`src/rtl/mc_ctrl_pkg.sv`:
```
// mc_ctrl_pkg
// Shared definitions for the multicycle MIPS-subset control unit:
//   - FSM state encoding
//   - opcode / funct constants
//   - datapath select encodings (register destination, write-back source,
//     ALU operand B, ALU operation, PC source)
//   - the control-word struct and the per-state control decode function
// No ports; imported with "import mc_ctrl_pkg::*".
package mc_ctrl_pkg;

  // FSM states
  typedef enum logic [3:0] {
    RESET   = 4'd0,
    FETCH   = 4'd1,
    DECODE  = 4'd2,
    EXEC_R  = 4'd3,
    WB_R    = 4'd4,
    ADDI_EX = 4'd5,
    ADDI_WB = 4'd6,
    ADDR    = 4'd7,
    MEM_RD  = 4'd8,
    LW_WB   = 4'd9,
    MEM_WR  = 4'd10,
    BRANCH  = 4'd11,
    JR      = 4'd12,
    JUMP    = 4'd13,
    JAL     = 4'd14,
    EXCEPT  = 4'd15
  } state_t;

  // Opcodes (IR[31:26])
  localparam logic [5:0] OP_RTYPE = 6'h00;
  localparam logic [5:0] OP_J     = 6'h02;
  localparam logic [5:0] OP_JAL   = 6'h03;
  localparam logic [5:0] OP_BEQ   = 6'h04;
  localparam logic [5:0] OP_BNE   = 6'h05;
  localparam logic [5:0] OP_ADDI  = 6'h08;
  localparam logic [5:0] OP_LW    = 6'h23;
  localparam logic [5:0] OP_SW    = 6'h2B;

  // R-type funct codes (IR[5:0])
  localparam logic [5:0] FN_JR  = 6'h08;
  localparam logic [5:0] FN_ADD = 6'h20;
  localparam logic [5:0] FN_SUB = 6'h22;
  localparam logic [5:0] FN_AND = 6'h24;

  // Register destination select
  localparam logic [1:0] RD_RT = 2'b00;
  localparam logic [1:0] RD_RD = 2'b01;
  localparam logic [1:0] RD_RA = 2'b10;

  // Write-back data select
  localparam logic [1:0] MTR_ALUOUT = 2'b00;
  localparam logic [1:0] MTR_MDR    = 2'b01;
  localparam logic [1:0] MTR_PC     = 2'b10;

  // ALU operand A select
  localparam logic SRCA_PC = 1'b0;
  localparam logic SRCA_A  = 1'b1;

  // ALU operand B select
  localparam logic [1:0] SRCB_B      = 2'b00;
  localparam logic [1:0] SRCB_FOUR   = 2'b01;
  localparam logic [1:0] SRCB_IMM    = 2'b10;
  localparam logic [1:0] SRCB_IMM_SH = 2'b11;

  // ALU operation
  localparam logic [2:0] ALU_PASSA = 3'b000;
  localparam logic [2:0] ALU_ADD   = 3'b001;
  localparam logic [2:0] ALU_SUB   = 3'b010;
  localparam logic [2:0] ALU_AND   = 3'b011;

  // PC source select
  localparam logic [1:0] PCS_ALU    = 2'b00;
  localparam logic [1:0] PCS_ALUOUT = 2'b01;
  localparam logic [1:0] PCS_JUMP   = 2'b10;
  localparam logic [1:0] PCS_EXC    = 2'b11;

  // Complete control word. br_eq / br_ne are not datapath outputs: they
  // mark a BRANCH cycle so the top can qualify pc_write with the live
  // ALU zero flag, which only settles inside that cycle.
  typedef struct packed {
    logic       pc_write;
    logic       ir_write;
    logic       mdr_write;
    logic       alu_out_write;
    logic       mem_wr;
    logic       iord;
    logic       reg_write;
    logic [1:0] reg_dest;
    logic [1:0] mem_to_reg;
    logic       alu_src_a;
    logic [1:0] alu_src_b;
    logic [2:0] alu_op;
    logic [1:0] pc_source;
    logic       epc_write;
    logic       exc_cause;
    logic       br_eq;
    logic       br_ne;
  } ctrl_t;

  // Control word for a state. 'last' is the wait-counter terminal flag for
  // that cycle; 'cause' is the exception cause latched on entry to EXCEPT.
  function automatic ctrl_t decode_ctrl(input state_t     st,
                                        input logic       last,
                                        input logic [5:0] opcode,
                                        input logic [5:0] funct,
                                        input logic       cause);
    ctrl_t c;
    c = '0;
    case (st)
      RESET: begin
        c = '0;
      end
      FETCH: begin
        c.iord      = 1'b0;
        c.alu_src_a = SRCA_PC;
        c.alu_src_b = SRCB_FOUR;
        c.alu_op    = ALU_ADD;
        c.pc_source = PCS_ALU;
        if (last) begin
          c.ir_write = 1'b1;
          c.pc_write = 1'b1;
        end else begin
          c.ir_write = 1'b0;
          c.pc_write = 1'b0;
        end
      end
      DECODE: begin
        // Precompute the branch target while the opcode is decoded.
        c.alu_src_a     = SRCA_PC;
        c.alu_src_b     = SRCB_IMM_SH;
        c.alu_op        = ALU_ADD;
        c.alu_out_write = 1'b1;
      end
      EXEC_R: begin
        c.alu_src_a     = SRCA_A;
        c.alu_src_b     = SRCB_B;
        c.alu_out_write = 1'b1;
        case (funct)
          FN_SUB:  c.alu_op = ALU_SUB;
          FN_AND:  c.alu_op = ALU_AND;
          default: c.alu_op = ALU_ADD;
        endcase
      end
      WB_R: begin
        c.reg_write  = 1'b1;
        c.reg_dest   = RD_RD;
        c.mem_to_reg = MTR_ALUOUT;
      end
      ADDI_EX, ADDR: begin
        c.alu_src_a     = SRCA_A;
        c.alu_src_b     = SRCB_IMM;
        c.alu_op        = ALU_ADD;
        c.alu_out_write = 1'b1;
      end
      ADDI_WB: begin
        c.reg_write  = 1'b1;
        c.reg_dest   = RD_RT;
        c.mem_to_reg = MTR_ALUOUT;
      end
      MEM_RD: begin
        c.iord      = 1'b1;
        c.mdr_write = last;
      end
      LW_WB: begin
        c.reg_write  = 1'b1;
        c.reg_dest   = RD_RT;
        c.mem_to_reg = MTR_MDR;
      end
      MEM_WR: begin
        c.iord   = 1'b1;
        c.mem_wr = 1'b1;
      end
      BRANCH: begin
        c.alu_src_a = SRCA_A;
        c.alu_src_b = SRCB_B;
        c.alu_op    = ALU_SUB;
        c.pc_source = PCS_ALUOUT;
        c.br_eq     = (opcode == OP_BEQ);
        c.br_ne     = (opcode == OP_BNE);
      end
      JR: begin
        c.alu_src_a = SRCA_A;
        c.alu_op    = ALU_PASSA;
        c.pc_source = PCS_ALU;
        c.pc_write  = 1'b1;
      end
      JUMP: begin
        c.pc_source = PCS_JUMP;
        c.pc_write  = 1'b1;
      end
      JAL: begin
        // PC already holds PC+4 from FETCH, so it is the link value.
        c.pc_source  = PCS_JUMP;
        c.pc_write   = 1'b1;
        c.reg_write  = 1'b1;
        c.reg_dest   = RD_RA;
        c.mem_to_reg = MTR_PC;
      end
      EXCEPT: begin
        // ALU forms PC-4 (address of the faulting instruction) for EPC.
        c.alu_src_a = SRCA_PC;
        c.alu_src_b = SRCB_FOUR;
        c.alu_op    = ALU_SUB;
        c.epc_write = 1'b1;
        c.exc_cause = cause;
        c.pc_source = PCS_EXC;
        c.pc_write  = 1'b1;
      end
      default: begin
        c = '0;
      end
    endcase
    return c;
  endfunction

endpackage

```
`src/rtl/mc_control_unit_mem_wait_counter.sv`:
```
// mem_wait_counter
// 3-bit wait counter shared by the FETCH and MEM_RD states.
// Ports:
//   clk       in   system clock
//   reset     in   synchronous, active-high; count <= 0
//   clear     in   synchronous clear (count <= 0 next cycle)
//   enable    in   increment when not clearing
//   done      out  count == MEM_LAT this cycle
//   done_next out  count will equal MEM_LAT next cycle (lets the FSM
//                  register its outputs one cycle ahead)
module mem_wait_counter #(
  parameter int MEM_LAT = 2
) (
  input  logic clk,
  input  logic reset,
  input  logic clear,
  input  logic enable,
  output logic done,
  output logic done_next
);

  localparam logic [2:0] LAST = 3'(MEM_LAT);

  logic [2:0] count;
  logic [2:0] count_next;

  // Next count: clear wins over enable.
  always_comb begin
    if (clear) begin
      count_next = 3'd0;
    end else if (enable) begin
      count_next = count + 3'd1;
    end else begin
      count_next = count;
    end
  end

  // Count register.
  always_ff @(posedge clk) begin
    if (reset) begin
      count <= 3'd0;
    end else begin
      count <= count_next;
    end
  end

  assign done      = (count == LAST);
  assign done_next = (count_next == LAST);

endmodule

```
`src/rtl/mc_control_unit.sv`:
```
// mc_control_unit
// Multicycle control FSM for the MIPS-subset datapath. Sequences fetch,
// decode, execute, memory and write-back and drives every datapath enable
// and select. Memory reads (FETCH, MEM_RD) last MEM_LAT+1 cycles.
// Ports:
//   clk, reset                  clock, synchronous active-high reset
//   opcode, funct               IR[31:26], IR[5:0]
//   zero, overflow              ALU flags
//   pc_write, ir_write, mdr_write, alu_out_write, mem_wr, iord,
//   reg_write, epc_write        write enables / memory controls
//   mux_regDest_control         00=rt 01=rd 10=$31
//   mux_memToReg_control        00=ALUOut 01=MDR 10=PC
//   alu_srcA, alu_srcB, alu_op  ALU operand and operation selects
//   pc_source                   00=ALU 01=ALUOut 10=jump 11=exc vector
//   exc_cause                   0=invalid instr, 1=overflow (with epc_write)
// All outputs are registered, computed from the next state, except that
// pc_write in BRANCH is qualified by the live zero flag.
module mc_control_unit
  import mc_ctrl_pkg::*;
#(
  parameter int MEM_LAT = 2
) (
  input  logic       clk,
  input  logic       reset,
  input  logic [5:0] opcode,
  input  logic [5:0] funct,
  input  logic       zero,
  input  logic       overflow,
  output logic       pc_write,
  output logic       ir_write,
  output logic       mdr_write,
  output logic       alu_out_write,
  output logic       mem_wr,
  output logic       iord,
  output logic       reg_write,
  output logic [1:0] mux_regDest_control,
  output logic [1:0] mux_memToReg_control,
  output logic       alu_srcA,
  output logic [1:0] alu_srcB,
  output logic [2:0] alu_op,
  output logic [1:0] pc_source,
  output logic       epc_write,
  output logic       exc_cause
);

  state_t state;
  state_t next_state;
  logic   next_cause;
  ctrl_t  ctrl;
  ctrl_t  ctrl_next;

  logic in_wait;
  logic cnt_enable;
  logic cnt_clear;
  logic cnt_done;
  logic cnt_done_next;

  // The counter runs only while a wait state is still short of its last
  // cycle; otherwise it is held at zero so every wait state starts at 0.
  assign in_wait    = (state == FETCH) || (state == MEM_RD);
  assign cnt_enable = in_wait && !cnt_done;
  assign cnt_clear  = !cnt_enable;

  mem_wait_counter #(
    .MEM_LAT (MEM_LAT)
  ) u_wait (
    .clk       (clk),
    .reset     (reset),
    .clear     (cnt_clear),
    .enable    (cnt_enable),
    .done      (cnt_done),
    .done_next (cnt_done_next)
  );

  // Next-state and exception-cause selection.
  always_comb begin
    next_state = state;
    next_cause = 1'b0;
    case (state)
      RESET: begin
        next_state = FETCH;
      end
      FETCH: begin
        if (cnt_done) begin
          next_state = DECODE;
        end else begin
          next_state = FETCH;
        end
      end
      DECODE: begin
        case (opcode)
          OP_RTYPE: begin
            case (funct)
              FN_ADD, FN_SUB, FN_AND: next_state = EXEC_R;
              FN_JR:                  next_state = JR;
              default:                next_state = EXCEPT;
            endcase
          end
          OP_ADDI:       next_state = ADDI_EX;
          OP_LW, OP_SW:  next_state = ADDR;
          OP_BEQ, OP_BNE: next_state = BRANCH;
          OP_J:          next_state = JUMP;
          OP_JAL:        next_state = JAL;
          default:       next_state = EXCEPT;
        endcase
      end
      EXEC_R: begin
        // 'and' cannot overflow, so only add/sub trap.
        if (overflow && ((funct == FN_ADD) || (funct == FN_SUB))) begin
          next_state = EXCEPT;
          next_cause = 1'b1;
        end else begin
          next_state = WB_R;
        end
      end
      ADDI_EX: begin
        if (overflow) begin
          next_state = EXCEPT;
          next_cause = 1'b1;
        end else begin
          next_state = ADDI_WB;
        end
      end
      ADDR: begin
        if (opcode == OP_LW) begin
          next_state = MEM_RD;
        end else begin
          next_state = MEM_WR;
        end
      end
      MEM_RD: begin
        if (cnt_done) begin
          next_state = LW_WB;
        end else begin
          next_state = MEM_RD;
        end
      end
      WB_R, ADDI_WB, LW_WB, MEM_WR, BRANCH, JR, JUMP, JAL, EXCEPT: begin
        next_state = FETCH;
      end
      default: begin
        next_state = RESET;
      end
    endcase
  end

  // Control word for the cycle that next_state will occupy.
  assign ctrl_next = decode_ctrl(next_state, cnt_done_next, opcode, funct, next_cause);

  // State register and registered control outputs.
  always_ff @(posedge clk) begin
    if (reset) begin
      state <= RESET;
      ctrl  <= '0;
    end else begin
      state <= next_state;
      ctrl  <= ctrl_next;
    end
  end

  assign pc_write             = ctrl.pc_write | (ctrl.br_eq & zero) | (ctrl.br_ne & ~zero);
  assign ir_write             = ctrl.ir_write;
  assign mdr_write            = ctrl.mdr_write;
  assign alu_out_write        = ctrl.alu_out_write;
  assign mem_wr               = ctrl.mem_wr;
  assign iord                 = ctrl.iord;
  assign reg_write            = ctrl.reg_write;
  assign mux_regDest_control  = ctrl.reg_dest;
  assign mux_memToReg_control = ctrl.mem_to_reg;
  assign alu_srcA             = ctrl.alu_src_a;
  assign alu_srcB             = ctrl.alu_src_b;
  assign alu_op               = ctrl.alu_op;
  assign pc_source            = ctrl.pc_source;
  assign epc_write            = ctrl.epc_write;
  assign exc_cause            = ctrl.exc_cause;

endmodule

```
`config.mk`:
```
export PLATFORM = asap7
export DESIGN_NAME = mc_control_unit
export DESIGN_NICKNAME = d
export VERILOG_FILES = /design/src/rtl/mc_ctrl_pkg.sv /design/src/rtl/mc_control_unit_mem_wait_counter.sv /design/src/rtl/mc_control_unit.sv
export SDC_FILE = /design/constraint.sdc
export NUM_CORES = 1
export LEC_CHECK = 0
export BUFFER_PORTS_ARGS = -buffer_cell BUFx2_ASAP7_75t_R
export CORE_MARGIN = 1.5
export CORE_UTILIZATION = 60
export CORNER = BC
export DETAILED_ROUTE_END_ITERATION = 16
export GPL_TIMING_DRIVEN = 1
export PLACE_DENSITY = 0.95
export SYNTH_ARGS = -nofsm -noshare
export SYNTH_HDL_FRONTEND = slang
export SYNTH_SLANG_ARGS = --single-unit
```
`constraint.sdc`:
```
# times in ps, capacitances in fF
create_clock -name clk -period 700 [get_ports clk]
set_clock_uncertainty 15 [all_clocks]
set_input_delay 105 -clock clk [delete_from_list [all_inputs] [get_ports clk]]
set_output_delay 105 -clock clk [all_outputs]
set_load 10 [all_outputs]
```
# == Word-level counts from Yosys, hierarchy flattened ==
# Cells that the tools add are included.
# word_totals
ff_bits,30
latchBits,0
ram_bits,0
romBits,0
inputBits,16
wordCells,120
mem_count,0
# op_classes
add_sub_neg,1
mul,0
div_mod_pow,0
n_lt_le_gt_ge,0
eq_ne,43
shift,0
mux,24
bitwise,9
n_reduce_logical,24
# op_table
op,n
$eq 4x4->1 const B,16
$eq 4x3->1 const B,8
$eq 6x6->1 const B,5
$pmux 4 s7,1
$pmux 4 s6,1
$reduce_or 2->1,11
$pmux 5 s4,1
$eq 4x2->1 const B,4
$eq 6x2->1 const B,2
$eq 6x3->1 const B,2
$eq 6x4->1 const B,2
$pmux 2 s3,2
$reduce_or 4->1,3
$reduce_or 10->1,1
$pmux 3 s3,1
$eq 4x1->1 const B,2
$mux 2,4
$mux 4,2
$pmux 4 s2,1
$mux 1,7
$eq 3x2->1 const B,2
$logic_not 6->1,1
$not 1->1,5
$reduce_or 5->1,1
11 further kinds,16

# == Depth between registers and ports, before layout ==
# Gate-level depths: netlist of run 1.
# depth
ltp_word,8
mapped_depth,10
depth_no_buf,7

# == By module ==
# From an unflattened synthesis of run 1, not the netlist that was laid out.
# hier_totals
hier_cells,207
hier_area_um2,23.736
# by_module_without_submodules
module,instances,cells_per_inst,area_per_inst_um2,seq_area_each_um2
mc_control_unit,1,185,21.185,7.290
mem_wait_counter,1,22,2.552,0.875

# == Worst setup path before layout of run 1 ==
# Ideal clock, no wire load.
# synth_timing
kind,input-to-reg
start,in opcode[1]
end,"reg ctrl, in the netlist alu_op[1]"
arrival_ps,278.5
required_ps,669.9
slack_ps,391.4
path_stages,9
n_path_buf,2
cell_sequence,BUFx3 > NAND2x1 > OA211x2 > OA33x2 > AND3x1 > OA21x2 > BUFx2 > AND5x1 > OA21x2
# synth_via
elab_chain_cells,7
elab_cells_between_ends,23
classes_between,eq/ne: 14; mux: 4; reduce/logical: 5
# synth_rtl
element,line,text
"start, declared",mc_control_unit.sv:25,"input logic [5:0] opcode,"
"$eq 6x3->1, or another cell as far along",mc_control_unit.sv:91,case (opcode)
$reduce_or 2->1,mc_control_unit.sv:91,
$pmux 4 s6,mc_control_unit.sv:91,
$pmux 4 s7 *,mc_control_unit.sv:79,case (state)
"$eq 4x3->1, or another cell as far along",mc_ctrl_pkg.sv:111,case (st)
$reduce_or 4->1 (no line) or $reduce_or 2->1 (tied branches),-,
$pmux 3 s3 *,mc_ctrl_pkg.sv:111,
"end signal, assigned",mc_control_unit.sv:157,ctrl <= ctrl_next;
"end, declared",mc_control_unit.sv:49,ctrl_t ctrl;
# Every way passes the cells marked *; elsewhere a longest branch is shown, timed or not.
# A chain may end at the register's enable or synchronous reset.

# == Worst setup path in the final report of run 1 ==
# layout_timing
start,in zero
end,out pc_write
# layout_via
elab_chain_cells,3
elab_cells_between_ends,5
classes_between,bitwise: 5
# layout_rtl
element,line,text
"start, declared",mc_control_unit.sv:27,"input logic zero,"
$and 1x1->1 or $not 1->1 (tied branches),mc_control_unit.sv:161,assign pc_write = ctrl.pc_write | (ctrl.br_eq & zero) | (ctrl.br_ne & ~zero);
$or 1x1->1 or $and 1x1->1 (tied branches),mc_control_unit.sv:161,
$or 1x1->1 *,mc_control_unit.sv:161,
"end, declared",mc_control_unit.sv:29,"output logic pc_write,"
# Marked as above.

==> flow_metrics.env, run 1 <==
export IMPL_status="finished, final reports clean"
export IMPL_fmaxAchievable_ghz=3.31
export IMPL_endpoint_kind="output pin"
export IMPL_combinational_family_with_the_most_area_after_synthesis="simple AND/OR/NAND/NOR gates"
export IMPL_mappedNetlistArea_um2=24.2
export IMPL_grt_usage_pct=5.72
export IMPL_worst_pin_slew_ps=72.0
export IMPL_reg2reg_slack_ps=416
export IMPL_cts_repair_resize_count=0
export IMPL_cts_sink_count=28
export IMPL_gp_congestion=0.480
export IMPL_drcViolationCount=0
export IMPL_nets_final=244
export IMPL_dp_final_hpwl_um=331
export IMPL_critical_path_cell_chain="BUFx2 -> AND2x2 -> AO21x1 -> NAND2x1 -> BUFx2"
export IMPL_viasPerCell=6.46
export IMPL_floorplan_rows=23
export IMPL_slew_viols_final=0
export IMPL_reg2reg_depth=7
export IMPL_fin_crit_sh_pct=43.2
export IMPL_fraction_of_the_mapped_netlist_area_in_compound_gates_pct=19.5
export IMPL_floorplan_die_width_um=9.35
export IMPL_criticalPathCategory="primary input to output pin"
export IMPL_setup_violations=0
export IMPL_cts_tree="done"
export IMPL_final_hold_violation_count=0
export IMPL_wl_um=412
export IMPL_first_global_vias=1621
export IMPL_postLayoutCellArea_um2=26.8
export IMPL_die_h_um=9.35
export IMPL_placed_area_um2=26.5
export IMPL_finalSetupTns_ps=0
export IMPL_relSlewSlack_pct=77.5
export IMPL_number_of_cells_produced_by_synthesis=208
export IMPL_vias_after_detailed_routing=1763
export IMPL_cp_start_kind="primary input"
export IMPL_grt_start_max_net_pins=17
export IMPL_worst_path_dominant_cell_family="buffers and inverters"
export IMPL_place_inst=269
export IMPL_number_of_max_cap_violations=0
export IMPL_core_area_um2=39.2
export IMPL_ios=37
export IMPL_syn_num_nets=224
export IMPL_grt_ovfl_total=0
export IMPL_seq_total_area_yosys_pct=33.8
export IMPL_post_route_worst_setup_slack_ps=398
export IMPL_cts_root_buffer="BUFx2_ASAP7_75t_R"
export IMPL_multiInputGateArea_um2=12.7
export IMPL_ctsHtreeMaxLevel=1
export IMPL_route_antenna_remaining_nets=0
export IMPL_utilization_pct=68.2
export IMPL_grt_first_pass_wirelength_um=677
export IMPL_worst_path_max_fanout=2
export IMPL_yosys_area_share_xor_xnor_pct=2.65
export IMPL_min_period_ps=302
export IMPL_cts_buffers_inserted=3
export IMPL_crit_path_max_incr_delay_ps=27
export IMPL_power_static_leakage_nw=16.4
export IMPL_fillerInstances=212
export IMPL_postCtsSetupRepairBufs=0
export IMPL_cts_root_to_sink_buffers=2
export IMPL_fin_hold_ws_ps=41.2
export IMPL_synthSimpleGateAreaFrac_pct=30.4
export IMPL_cp_slowest_cell="BUFx2_ASAP7_75t_R"
export IMPL_cp_common_cell="BUFx2_ASAP7_75t_R"
export IMPL_wire_per_inst_um=1.51
export IMPL_worst_skew_pair_late_latency_ps=39
export IMPL_synth_ff_latch_count=28
export IMPL_num_antenna_cells=0
export IMPL_post_synth_cell_area_avg_um2=0.116
export IMPL_cp_num_cells=5
export IMPL_postCtsHoldBufs=0
export IMPL_yosysWarningCount=1
export IMPL_path_buf_inv=2
export IMPL_critPathArrivalTime_ps=182
export IMPL_finalNonFillerCells=273
export IMPL_critPathRequiredTime_ps=580
export IMPL_yosysUniqueCellTypes=34
export IMPL_power_density_nw_per_um2=4200
export IMPL_clock_transition_at_path_regs_ps=35
export IMPL_layout_drive_gt1_share_pct=31.3
export IMPL_timing_hold_worst_path_depth=1
export IMPL_synth_adder_area_share_pct=0
export IMPL_power_ir_vdd_worst_uv=1550
export IMPL_finalPower_mw=0.112
export IMPL_portBuffers=35
export IMPL_detail_route_first_pass_iterations=4
export IMPL_hold_path_class="flop to flop"
export IMPL_count_of_routing_violations_after_the_opening_detailed_route_iteration=91
export IMPL_final_seq_area_um2=8.16
export IMPL_dp_slack_ps=365
export IMPL_areaGrowthSynthToFinish_pct=10.7
export IMPL_initial_utilization_pct=61.6
export IMPL_rsz_0062_raised_after_global_routing="false"
export IMPL_design_die_area_um2=87.4
Yosys cell counts (all sizes together):
master,count,area (µm²)
OR4,5,0.510
AND3,13,1.15
OAI22,1,0.146
TIELO,1,0.0437
XNOR2,2,0.321
AOI21,5,0.583
AOI211,2,0.350
OA31,1,0.219
XOR2,2,0.321
AND2,10,0.875
NOR2,9,0.787
OA33,1,0.146
OA21,6,0.612
AO211,1,0.233
INV,38,1.68
AND4,10,1.02
AOI22,1,0.146
AO31,1,0.233
OAI21,5,0.583
BUF,20,1.59
OR2,2,0.175
OA211,4,0.467
NOR3,2,0.321
OR5,2,0.233
OR3,13,1.14
NAND2,9,0.787
AND5,3,0.350
DFFHQN,28,8.16
AO21,10,0.875
AO32,1,0.117
area by class of cell:
cell class / instances / area share [%]
Tie cell: 1 / 0.163
Clock inverter: 1 / 0.272
Multi-Input combinational cell: 121 / 47.4
Clock buffer: 3 / 0.817
Timing Repair Buffer: 35 / 9.53
Inverter: 38 / 6.26
Tap cell: 46 / 5.01
Sequential cell: 28 / 30.5
cells in the final DEF, fill, tap and decap left out, types with 2 or more instances in the layout:
cell                  instances
NAND2x1_ASAP7_75t_R           9
AND2x2_ASAP7_75t_R           10
XOR2x2_ASAP7_75t_R            2
OR2x2_ASAP7_75t_R             2
NOR2x1_ASAP7_75t_R            9
AOI211x1_ASAP7_75t_R          2
AND3x1_ASAP7_75t_R           12
OA211x2_ASAP7_75t_R           4
AO21x1_ASAP7_75t_R           10
OR5x1_ASAP7_75t_R             2
OR4x1_ASAP7_75t_R             5
OAI21x1_ASAP7_75t_R           5
DFFHQNx1_ASAP7_75t_R         28
AOI21x1_ASAP7_75t_R           5
BUFx2_ASAP7_75t_R            38
OA21x2_ASAP7_75t_R            6
XNOR2x2_ASAP7_75t_R           2
INVx1_ASAP7_75t_R            37
NOR3x1_ASAP7_75t_R            2
AND4x1_ASAP7_75t_R           10
AND5x1_ASAP7_75t_R            3
OR3x1_ASAP7_75t_R            13
flip-flops by register name (all words and copies together), names as in the netlist, 2 cells and up:
| name | count |
|---|---|
| ctrl | 3 |
| alu_srcB | 2 |
| u_wait.count | 3 |
| mux_memToReg_control | 2 |
| state | 4 |
| alu_op | 2 |
| pc_source | 2 |
layer usage:
metal  global-route usage, %  vias up  wire, µm
M2                      13.0      893       156
M6                         0        0         0
M1                         -      729         -
M7                         0        -         0
M3                      11.3      121       191
M5                      1.64        0        17
M4                      1.82       20        46
path summary, 6_finish.rpt:
kind,startpoint,end
max,zero,pc_write
min reg2reg,u_wait.count[0]$_SDFF_PP0_,u_wait.count[0]$_SDFF_PP0_
max reg2reg,state[2]$_SDFF_PP0_,mdr_write$_SDFF_PP0_
min,u_wait.count[0]$_SDFF_PP0_,u_wait.count[0]$_SDFF_PP0_
cell families after synthesis:
logic type             after synthesis
AND/OR/NAND/NOR                     78
buffers and inverters               58
AO/OA/AOI/OAI                       39
flip-flops                          28
XOR/XNOR                             4
other                                1
where the power goes:
part	total (mW)	internal, mW	switching (mW)	leakage, nW
clock	0.0250	0.00678	0.0182	0.179
combinational	0.0240	0.00900	0.0150	11.7
sequential	0.0634	0.0619	0.00148	4.57
(Power assumes the default switching activity.)
==> run 2, diff against run 1 <==
--- a/config.mk
+++ b/config.mk
@@ -7,11 +7,11 @@
 export LEC_CHECK = 0
 export BUFFER_PORTS_ARGS = -buffer_cell BUFx2_ASAP7_75t_R
 export CORE_MARGIN = 1.5
-export CORE_UTILIZATION = 60
+export CORE_UTILIZATION = 55
 export CORNER = BC
 export DETAILED_ROUTE_END_ITERATION = 16
 export GPL_TIMING_DRIVEN = 1
-export PLACE_DENSITY = 0.95
+export PLACE_DENSITY = 0.92
 export SYNTH_ARGS = -nofsm -noshare
 export SYNTH_HDL_FRONTEND = slang
 export SYNTH_SLANG_ARGS = --single-unit
==> constraint.sdc (replaced) <==
# times in ps, capacitances in fF
create_clock -name clk -period 280 [get_ports clk]
set_clock_uncertainty 15 [all_clocks]
set_input_delay 42 -clock clk [delete_from_list [all_inputs] [get_ports clk]]
set_output_delay 42 -clock clk [all_outputs]
set_load 10 [all_outputs]
==> run 2 against run 1 <==
  * Final area up 1.2%
  * Combinational power rose to 2.5 times the previous value
  * Critical path depth up 2
  * First-iteration DRC count down 45%
  * Sequential power up 150%
  * Worst hold slack worse by 40 ps
  * Wire length up 0.49%
  * Sequential share of layout area down 0.36 points
  * Flip-flop and latch count unchanged
==> flow_metrics.env, run 2 (synthesis gave the netlist of run 1 again) <==
export IMPL_relSlewSlack_pct=81.1
export IMPL_fin_hold_ws_ps=1.29
export IMPL_power_sequential_fraction_pct=56.2
export IMPL_status="finished, final reports clean"
export IMPL_initial_utilization_pct=56.6
export IMPL_grt_first_pass_wirelength_um=691
export IMPL_p_int_mw=0.195
export IMPL_cts_buffers_inserted=3
export IMPL_post_route_worst_setup_slack_ps=23.7
export IMPL_endpoint_kind="flop"
export IMPL_areaGrowthSynthToFinish_pct=12.1
export IMPL_viasPerCell=6.25
export IMPL_most_common_cell_after_layout_fill_and_taps_aside="BUFx2_ASAP7_75t_R"
export IMPL_finalSetupTns_ps=0
export IMPL_postCtsHoldBufs=0
export IMPL_netSwitchingFraction_pct=30.8
export IMPL_design_die_area_um2=92.7
export IMPL_rsz_0062_raised_after_global_routing="false"
export IMPL_timing_hold_worst_path_depth=2
export IMPL_utilization_pct=63.5
export IMPL_portBuffers=35
export IMPL_reg2reg_slack_ps=24
export IMPL_vias_after_detailed_routing=1738
export IMPL_cts_sink_count=28
export IMPL_fin_crit_sh_pct=91.5
export IMPL_hold_end="ctrl[0]$_SDFF_PP0_"
export IMPL_critPathRequiredTime_ps=302
export IMPL_core_area_um2=42.7
export IMPL_dp_slack_ps=8.02
export IMPL_layout_common_cells="BUFx2_ASAP7_75t_R, INVx1_ASAP7_75t_R, DFFHQNx1_ASAP7_75t_R"
export IMPL_wire_per_inst_um=1.49
export IMPL_hold_start="opcode[0]"
export IMPL_cp_start_kind="flop"
export IMPL_postCtsSetupRepairBufs=0
export IMPL_ctsHtreeMaxLevel=1
export IMPL_drcViolationCount=0
export IMPL_critPathArrivalTime_ps=278
export IMPL_reg2reg_depth=7
export IMPL_final_seq_area_um2=8.16
export IMPL_critical_path_cell_chain="INVx1 -> OR4x1 -> BUFx3 -> AO21x1 -> AND3x2 -> OA211x2 -> OA211x2"
export IMPL_postLayoutCellArea_um2=27.1
export IMPL_num_antenna_cells=0
export IMPL_worst_path_max_fanout=16
export IMPL_wl_m3_um=190
export IMPL_r2r_end="mux_memToReg_control[1]$_SDFF_PP0_"
export IMPL_floorplan_rows=24
export IMPL_finalPower_mw=0.282
export IMPL_cts_tree="done"
export IMPL_criticalPathCategory="flop to flop"
export IMPL_placed_area_um2=26.8
export IMPL_cp_common_cell="OA211x2_ASAP7_75t_R"
export IMPL_final_hold_violation_count=0
export IMPL_largest_registers="state: 4 flops, ctrl: 3 flops, u_wait.count: 3 flops"
export IMPL_pwr_share_clk_pct=22.2
export IMPL_dp_final_hpwl_um=344
export IMPL_hold_path_class="primary input to flop"
export IMPL_cts_root_to_sink_buffers=2
export IMPL_finalNonFillerCells=278
export IMPL_crit_path_max_incr_delay_ps=54
export IMPL_multiInputGateArea_um2=12.7
export IMPL_setup_violations=0
export IMPL_power_frac_comb_pct=21.6
export IMPL_maxUsedRoutingLayer="M5"
export IMPL_grt_start_max_net_pins=17
export IMPL_detail_route_first_pass_iterations=2
export IMPL_cts_root_buffer="BUFx2_ASAP7_75t_R"
export IMPL_floorplan_die_width_um=9.63
export IMPL_worst_skew_pair_late_latency_ps=37
export IMPL_worst_pin_slew_ps=60.3
export IMPL_fmaxAchievable_ghz=3.90
export IMPL_cts_repair_resize_count=0
export IMPL_switching_power_mw=0.0868
export IMPL_largest_reg_flops=4
export IMPL_grt_usage_pct=5.72
export IMPL_grt_ovfl_total=0
export IMPL_wl_um=414
export IMPL_number_of_max_cap_violations=0
export IMPL_slew_viols_final=0
export IMPL_power_density_nw_per_um2=10400
export IMPL_ios=37
export IMPL_worstReg2RegStart="state[3]$_SDFF_PP0_"
export IMPL_cp_slowest_cell="DFFHQNx1_ASAP7_75t_R"
export IMPL_fillerInstances=236
export IMPL_layout_drive_gt1_share_pct=32.2
export IMPL_die_h_um=9.63
export IMPL_power_ir_vdd_worst_uv=2430
export IMPL_clock_transition_at_path_regs_ps=35
export IMPL_gp_congestion=0.488
export IMPL_wl_m4_um=51
export IMPL_wl_m2_um=154
export IMPL_register_ranked_first_by_flip_flop_count="state"
export IMPL_nets_final=247
export IMPL_count_of_routing_violations_after_the_opening_detailed_route_iteration=50
export IMPL_min_period_ps=256
export IMPL_place_inst=274
export IMPL_power_static_leakage_nw=16.8
export IMPL_route_antenna_remaining_nets=0
export IMPL_first_global_vias=1642
run 2: changes by cell type in the layout (fill, tap and decap cells not counted), sizes merged:
cell and change:
BUF +3
run 2: routing by layer:
metal  vias up  global-route usage [%]
M5           0                    1.64
M4          21                    1.53
M7           -                       0
M2         860                    13.2
M6           0                       0
M1         735                       -
M3         122                    11.3
run 2: worst max path at each step:
stage | startpoint | end | slack (ps) | depth (start not counted)
detailed placement | funct[2] | mux_memToReg_control[1]$_SDFF_PP0_ | 8 | 8
floorplan | opcode[1] | alu_op[1]$_SDFF_PP0_ | 34 | 9
global placement | funct[2] | mux_memToReg_control[1]$_SDFF_PP0_ | 10 | 8
CTS | state[3]$_SDFF_PP0_ | mux_memToReg_control[1]$_SDFF_PP0_ | 28 | 7
finish | state[3]$_SDFF_PP0_ | mux_memToReg_control[1]$_SDFF_PP0_ | 24 | 7
global route | state[3]$_SDFF_PP0_ | mux_memToReg_control[1]$_SDFF_PP0_ | 15 | 7
run 2: area by class of cell:
type	count	share of cell area (%)
clock buffer	3	0.807
clock inverter	1	0.269
inverter	38	6.19
multi-input combinational	121	46.9
sequential	28	30.1
tap	48	5.17
tie	1	0.161
timing repair buffer	38	10.4
run 2: critical path, delay by kind of cell (launching register included):
family / cells / cell delay (ps)
AOI/OAI and AO/OA: 3 / 78
buffers and inverters: 2 / 40
and+or+nand+nor: 2 / 65
DFF: 1 / 54
run 2: power groups by stage:
stage	clock, mW	combinational [mW]	sequential [mW]
after global routing	0.0665	0.0634	0.159
after global placement	0	0.0601	0.164
after floorplan	0	0.0505	0.163
after detailed placement	0	0.0607	0.164
after CTS	0.0630	0.0608	0.158
final	0.0625	0.0609	0.158
==> run 3, diff against run 2 <==
--- a/config.mk
+++ b/config.mk
@@ -6,6 +6,7 @@
 export NUM_CORES = 1
 export LEC_CHECK = 0
 export BUFFER_PORTS_ARGS = -buffer_cell BUFx2_ASAP7_75t_R
+export CORE_ASPECT_RATIO = 1.4
 export CORE_MARGIN = 1.5
 export CORE_UTILIZATION = 55
 export CORNER = BC
==> run 3 against run 2 <==
  * Final cell count grew 2.9%
  * Sequential share of layout area shrank 0.31 points
  * Register-to-register slack lost 2 ps
  * Worst hold slack gained 1.8 ps
  * Highest routed layer unchanged
==> flow_metrics.env, run 3 (synthesis gave the netlist of run 1 again) <==
export IMPL_status="finished, final reports clean"
export IMPL_worstSetupStartpoint="state[3]$_SDFF_PP0_"
export IMPL_die_h_um=10.8
export IMPL_drcViolationCount=0
export IMPL_areaGrowthSynthToFinish_pct=13.2
export IMPL_finalNonFillerCells=286
export IMPL_place_inst=282
export IMPL_netSwitchingFraction_pct=29.7
export IMPL_final_seq_area_um2=8.16
export IMPL_pwr_share_clk_pct=23.4
export IMPL_fin_crit_sh_pct=92.2
export IMPL_ctsHtreeMaxLevel=1
export IMPL_cts_root_buffer="BUFx2_ASAP7_75t_R"
export IMPL_floorplan_die_width_um=8.60
export IMPL_critPathArrivalTime_ps=272
export IMPL_viasPerCell=6.12
export IMPL_critical_path_cell_chain="INVx1 -> OR4x1 -> OR3x1 -> AND3x1 -> NAND2x1 -> AND2x2 -> AND4x1"
export IMPL_ios=37
export IMPL_wire_per_inst_um=1.40
export IMPL_cts_repair_resize_count=0
export IMPL_cp_slowest_cell="DFFHQNx1_ASAP7_75t_R"
export IMPL_route_antenna_remaining_nets=0
export IMPL_cts_sink_count=28
export IMPL_switching_power_mw=0.0851
export IMPL_reg2reg_slack_ps=22
export IMPL_power_ir_vdd_worst_uv=5190
export IMPL_layout_drive_gt1_share_pct=32.2
export IMPL_hold_end="ctrl[0]$_SDFF_PP0_"
export IMPL_layout_common_cells="BUFx2_ASAP7_75t_R, INVx1_ASAP7_75t_R, DFFHQNx1_ASAP7_75t_R"
export IMPL_count_of_routing_violations_after_the_opening_detailed_route_iteration=28
export IMPL_first_global_vias=1685
export IMPL_cts_root_to_sink_buffers=2
export IMPL_hold_path_class="primary input to flop"
export IMPL_postCtsHoldBufs=0
export IMPL_cts_tree="done"
export IMPL_dp_final_hpwl_um=346
export IMPL_rsz_0062_raised_after_global_routing="false"
export IMPL_core_area_um2=42.0
export IMPL_register_ranked_first_by_flip_flop_count="state"
export IMPL_grt_ovfl_total=0
export IMPL_number_of_max_cap_violations=0
export IMPL_worst_path_dominant_cell_family="simple AND/OR/NAND/NOR gates"
export IMPL_nets_final=247
export IMPL_fmaxAchievable_ghz=3.87
export IMPL_wl_um=400
export IMPL_crit_path_max_incr_delay_ps=53
export IMPL_power_sequential_fraction_pct=55.2
export IMPL_min_period_ps=258
export IMPL_power_frac_comb_pct=21.4
export IMPL_criticalPathCategory="flop to flop"
export IMPL_num_antenna_cells=0
export IMPL_grt_start_max_net_pins=16
export IMPL_power_density_nw_per_um2=10500
export IMPL_design_die_area_um2=93.3
export IMPL_hold_start="opcode[0]"
export IMPL_utilization_pct=65.1
export IMPL_initial_utilization_pct=57.5
export IMPL_fillerInstances=225
export IMPL_fin_hold_ws_ps=3.05
export IMPL_endpoint_kind="flop"
export IMPL_postCtsSetupRepairBufs=0
export IMPL_finalSetupTns_ps=0
export IMPL_worstReg2RegStart="state[3]$_SDFF_PP0_"
export IMPL_grt_usage_pct=5.28
export IMPL_cts_buffers_inserted=3
export IMPL_multiInputGateArea_um2=12.7
export IMPL_cp_start_kind="flop"
export IMPL_gp_congestion=0.503
export IMPL_p_int_mw=0.201
export IMPL_clock_transition_at_path_regs_ps=33
export IMPL_floorplan_rows=28
export IMPL_reg2reg_depth=7
export IMPL_critPathRequiredTime_ps=294
export IMPL_worst_path_max_fanout=7
export IMPL_final_hold_violation_count=0
export IMPL_path_buf_inv=1
export IMPL_finalPower_mw=0.286
export IMPL_most_common_cell_after_layout_fill_and_taps_aside="BUFx2_ASAP7_75t_R"
export IMPL_power_static_leakage_nw=16.8
export IMPL_detail_route_first_pass_iterations=2
export IMPL_largest_registers="state: 4 flops, ctrl: 3 flops, u_wait.count: 3 flops"
export IMPL_vias_after_detailed_routing=1749
export IMPL_grt_first_pass_wirelength_um=672
export IMPL_portBuffers=35
export IMPL_largest_reg_flops=4
export IMPL_worst_pin_slew_ps=58.7
export IMPL_setup_violations=0
export IMPL_worst_skew_pair_late_latency_ps=38
export IMPL_relSlewSlack_pct=81.7
export IMPL_timing_hold_worst_path_depth=2
export IMPL_slew_viols_final=0
export IMPL_cp_num_cells=7
export IMPL_r2r_end="mdr_write$_SDFF_PP0_"
-- run 3: layer usage --
layer | global-route usage (%) | share of wire [%] | wire length (µm) | vias up
M5 | 3.00 | 5.8 | 23 | 0
M2 | 9.32 | 32 | 128 | 893
M7 | 0 | 0 | 0 | -
M1 | - | - | - | 735
M6 | 0 | 0 | 0 | 0
M3 | 11.8 | 53 | 212 | 100
M4 | 1.23 | 8.8 | 35 | 21
-- run 3: worst reg2reg max path: stages (launching register included) --
cell and delay [ps]:
DFFHQNx1_ASAP7_75t_R 53, INVx1_ASAP7_75t_R 19, OR4x1_ASAP7_75t_R 46, OR3x1_ASAP7_75t_R 27
AND3x1_ASAP7_75t_R 15, NAND2x1_ASAP7_75t_R 22, AND2x2_ASAP7_75t_R 27, AND4x1_ASAP7_75t_R 25
-- run 3: final cells by class --
class / instances / share of cell area, %
Tie cell: 1 / 0.160
Sequential cell: 28 / 29.8
Clock buffer: 4 / 1.23
Tap cell: 56 / 5.97
Multi-Input combinational cell: 121 / 46.4
Inverter: 38 / 6.13
Timing Repair Buffer: 38 / 10.3
-- run 3: power by group through the flow --
stage / clock, mW / combinational (mW) / sequential [mW]
floorplan: 0 / 0.0505 / 0.163
global placement: 0 / 0.0606 / 0.164
detailed placement: 0 / 0.0610 / 0.164
CTS: 0.0683 / 0.0611 / 0.158
global route: 0.0716 / 0.0636 / 0.158
finish: 0.0671 / 0.0613 / 0.158
-- run 3: stage by stage --
step / setup WS, ps / area [µm²]
2_1_floorplan: 34.4 / 24.2
3_3_place_gp: 19.0 / 27.0
3_5_place_dp: 16.0 / 27.0
4_1_cts: 24.2 / 27.4
5_1_grt: 16.6 / 27.4
6_report: 21.9 / 27.4
-- run 3: worst max path at each step --
stage	slack [ps]	end
finish	22	mdr_write$_SDFF_PP0_
global route	17	mdr_write$_SDFF_PP0_
CTS	24	mdr_write$_SDFF_PP0_
detailed placement	16	alu_srcB[1]$_SDFF_PP0_
global placement	19	alu_srcB[1]$_SDFF_PP0_
floorplan	34	alu_op[1]$_SDFF_PP0_
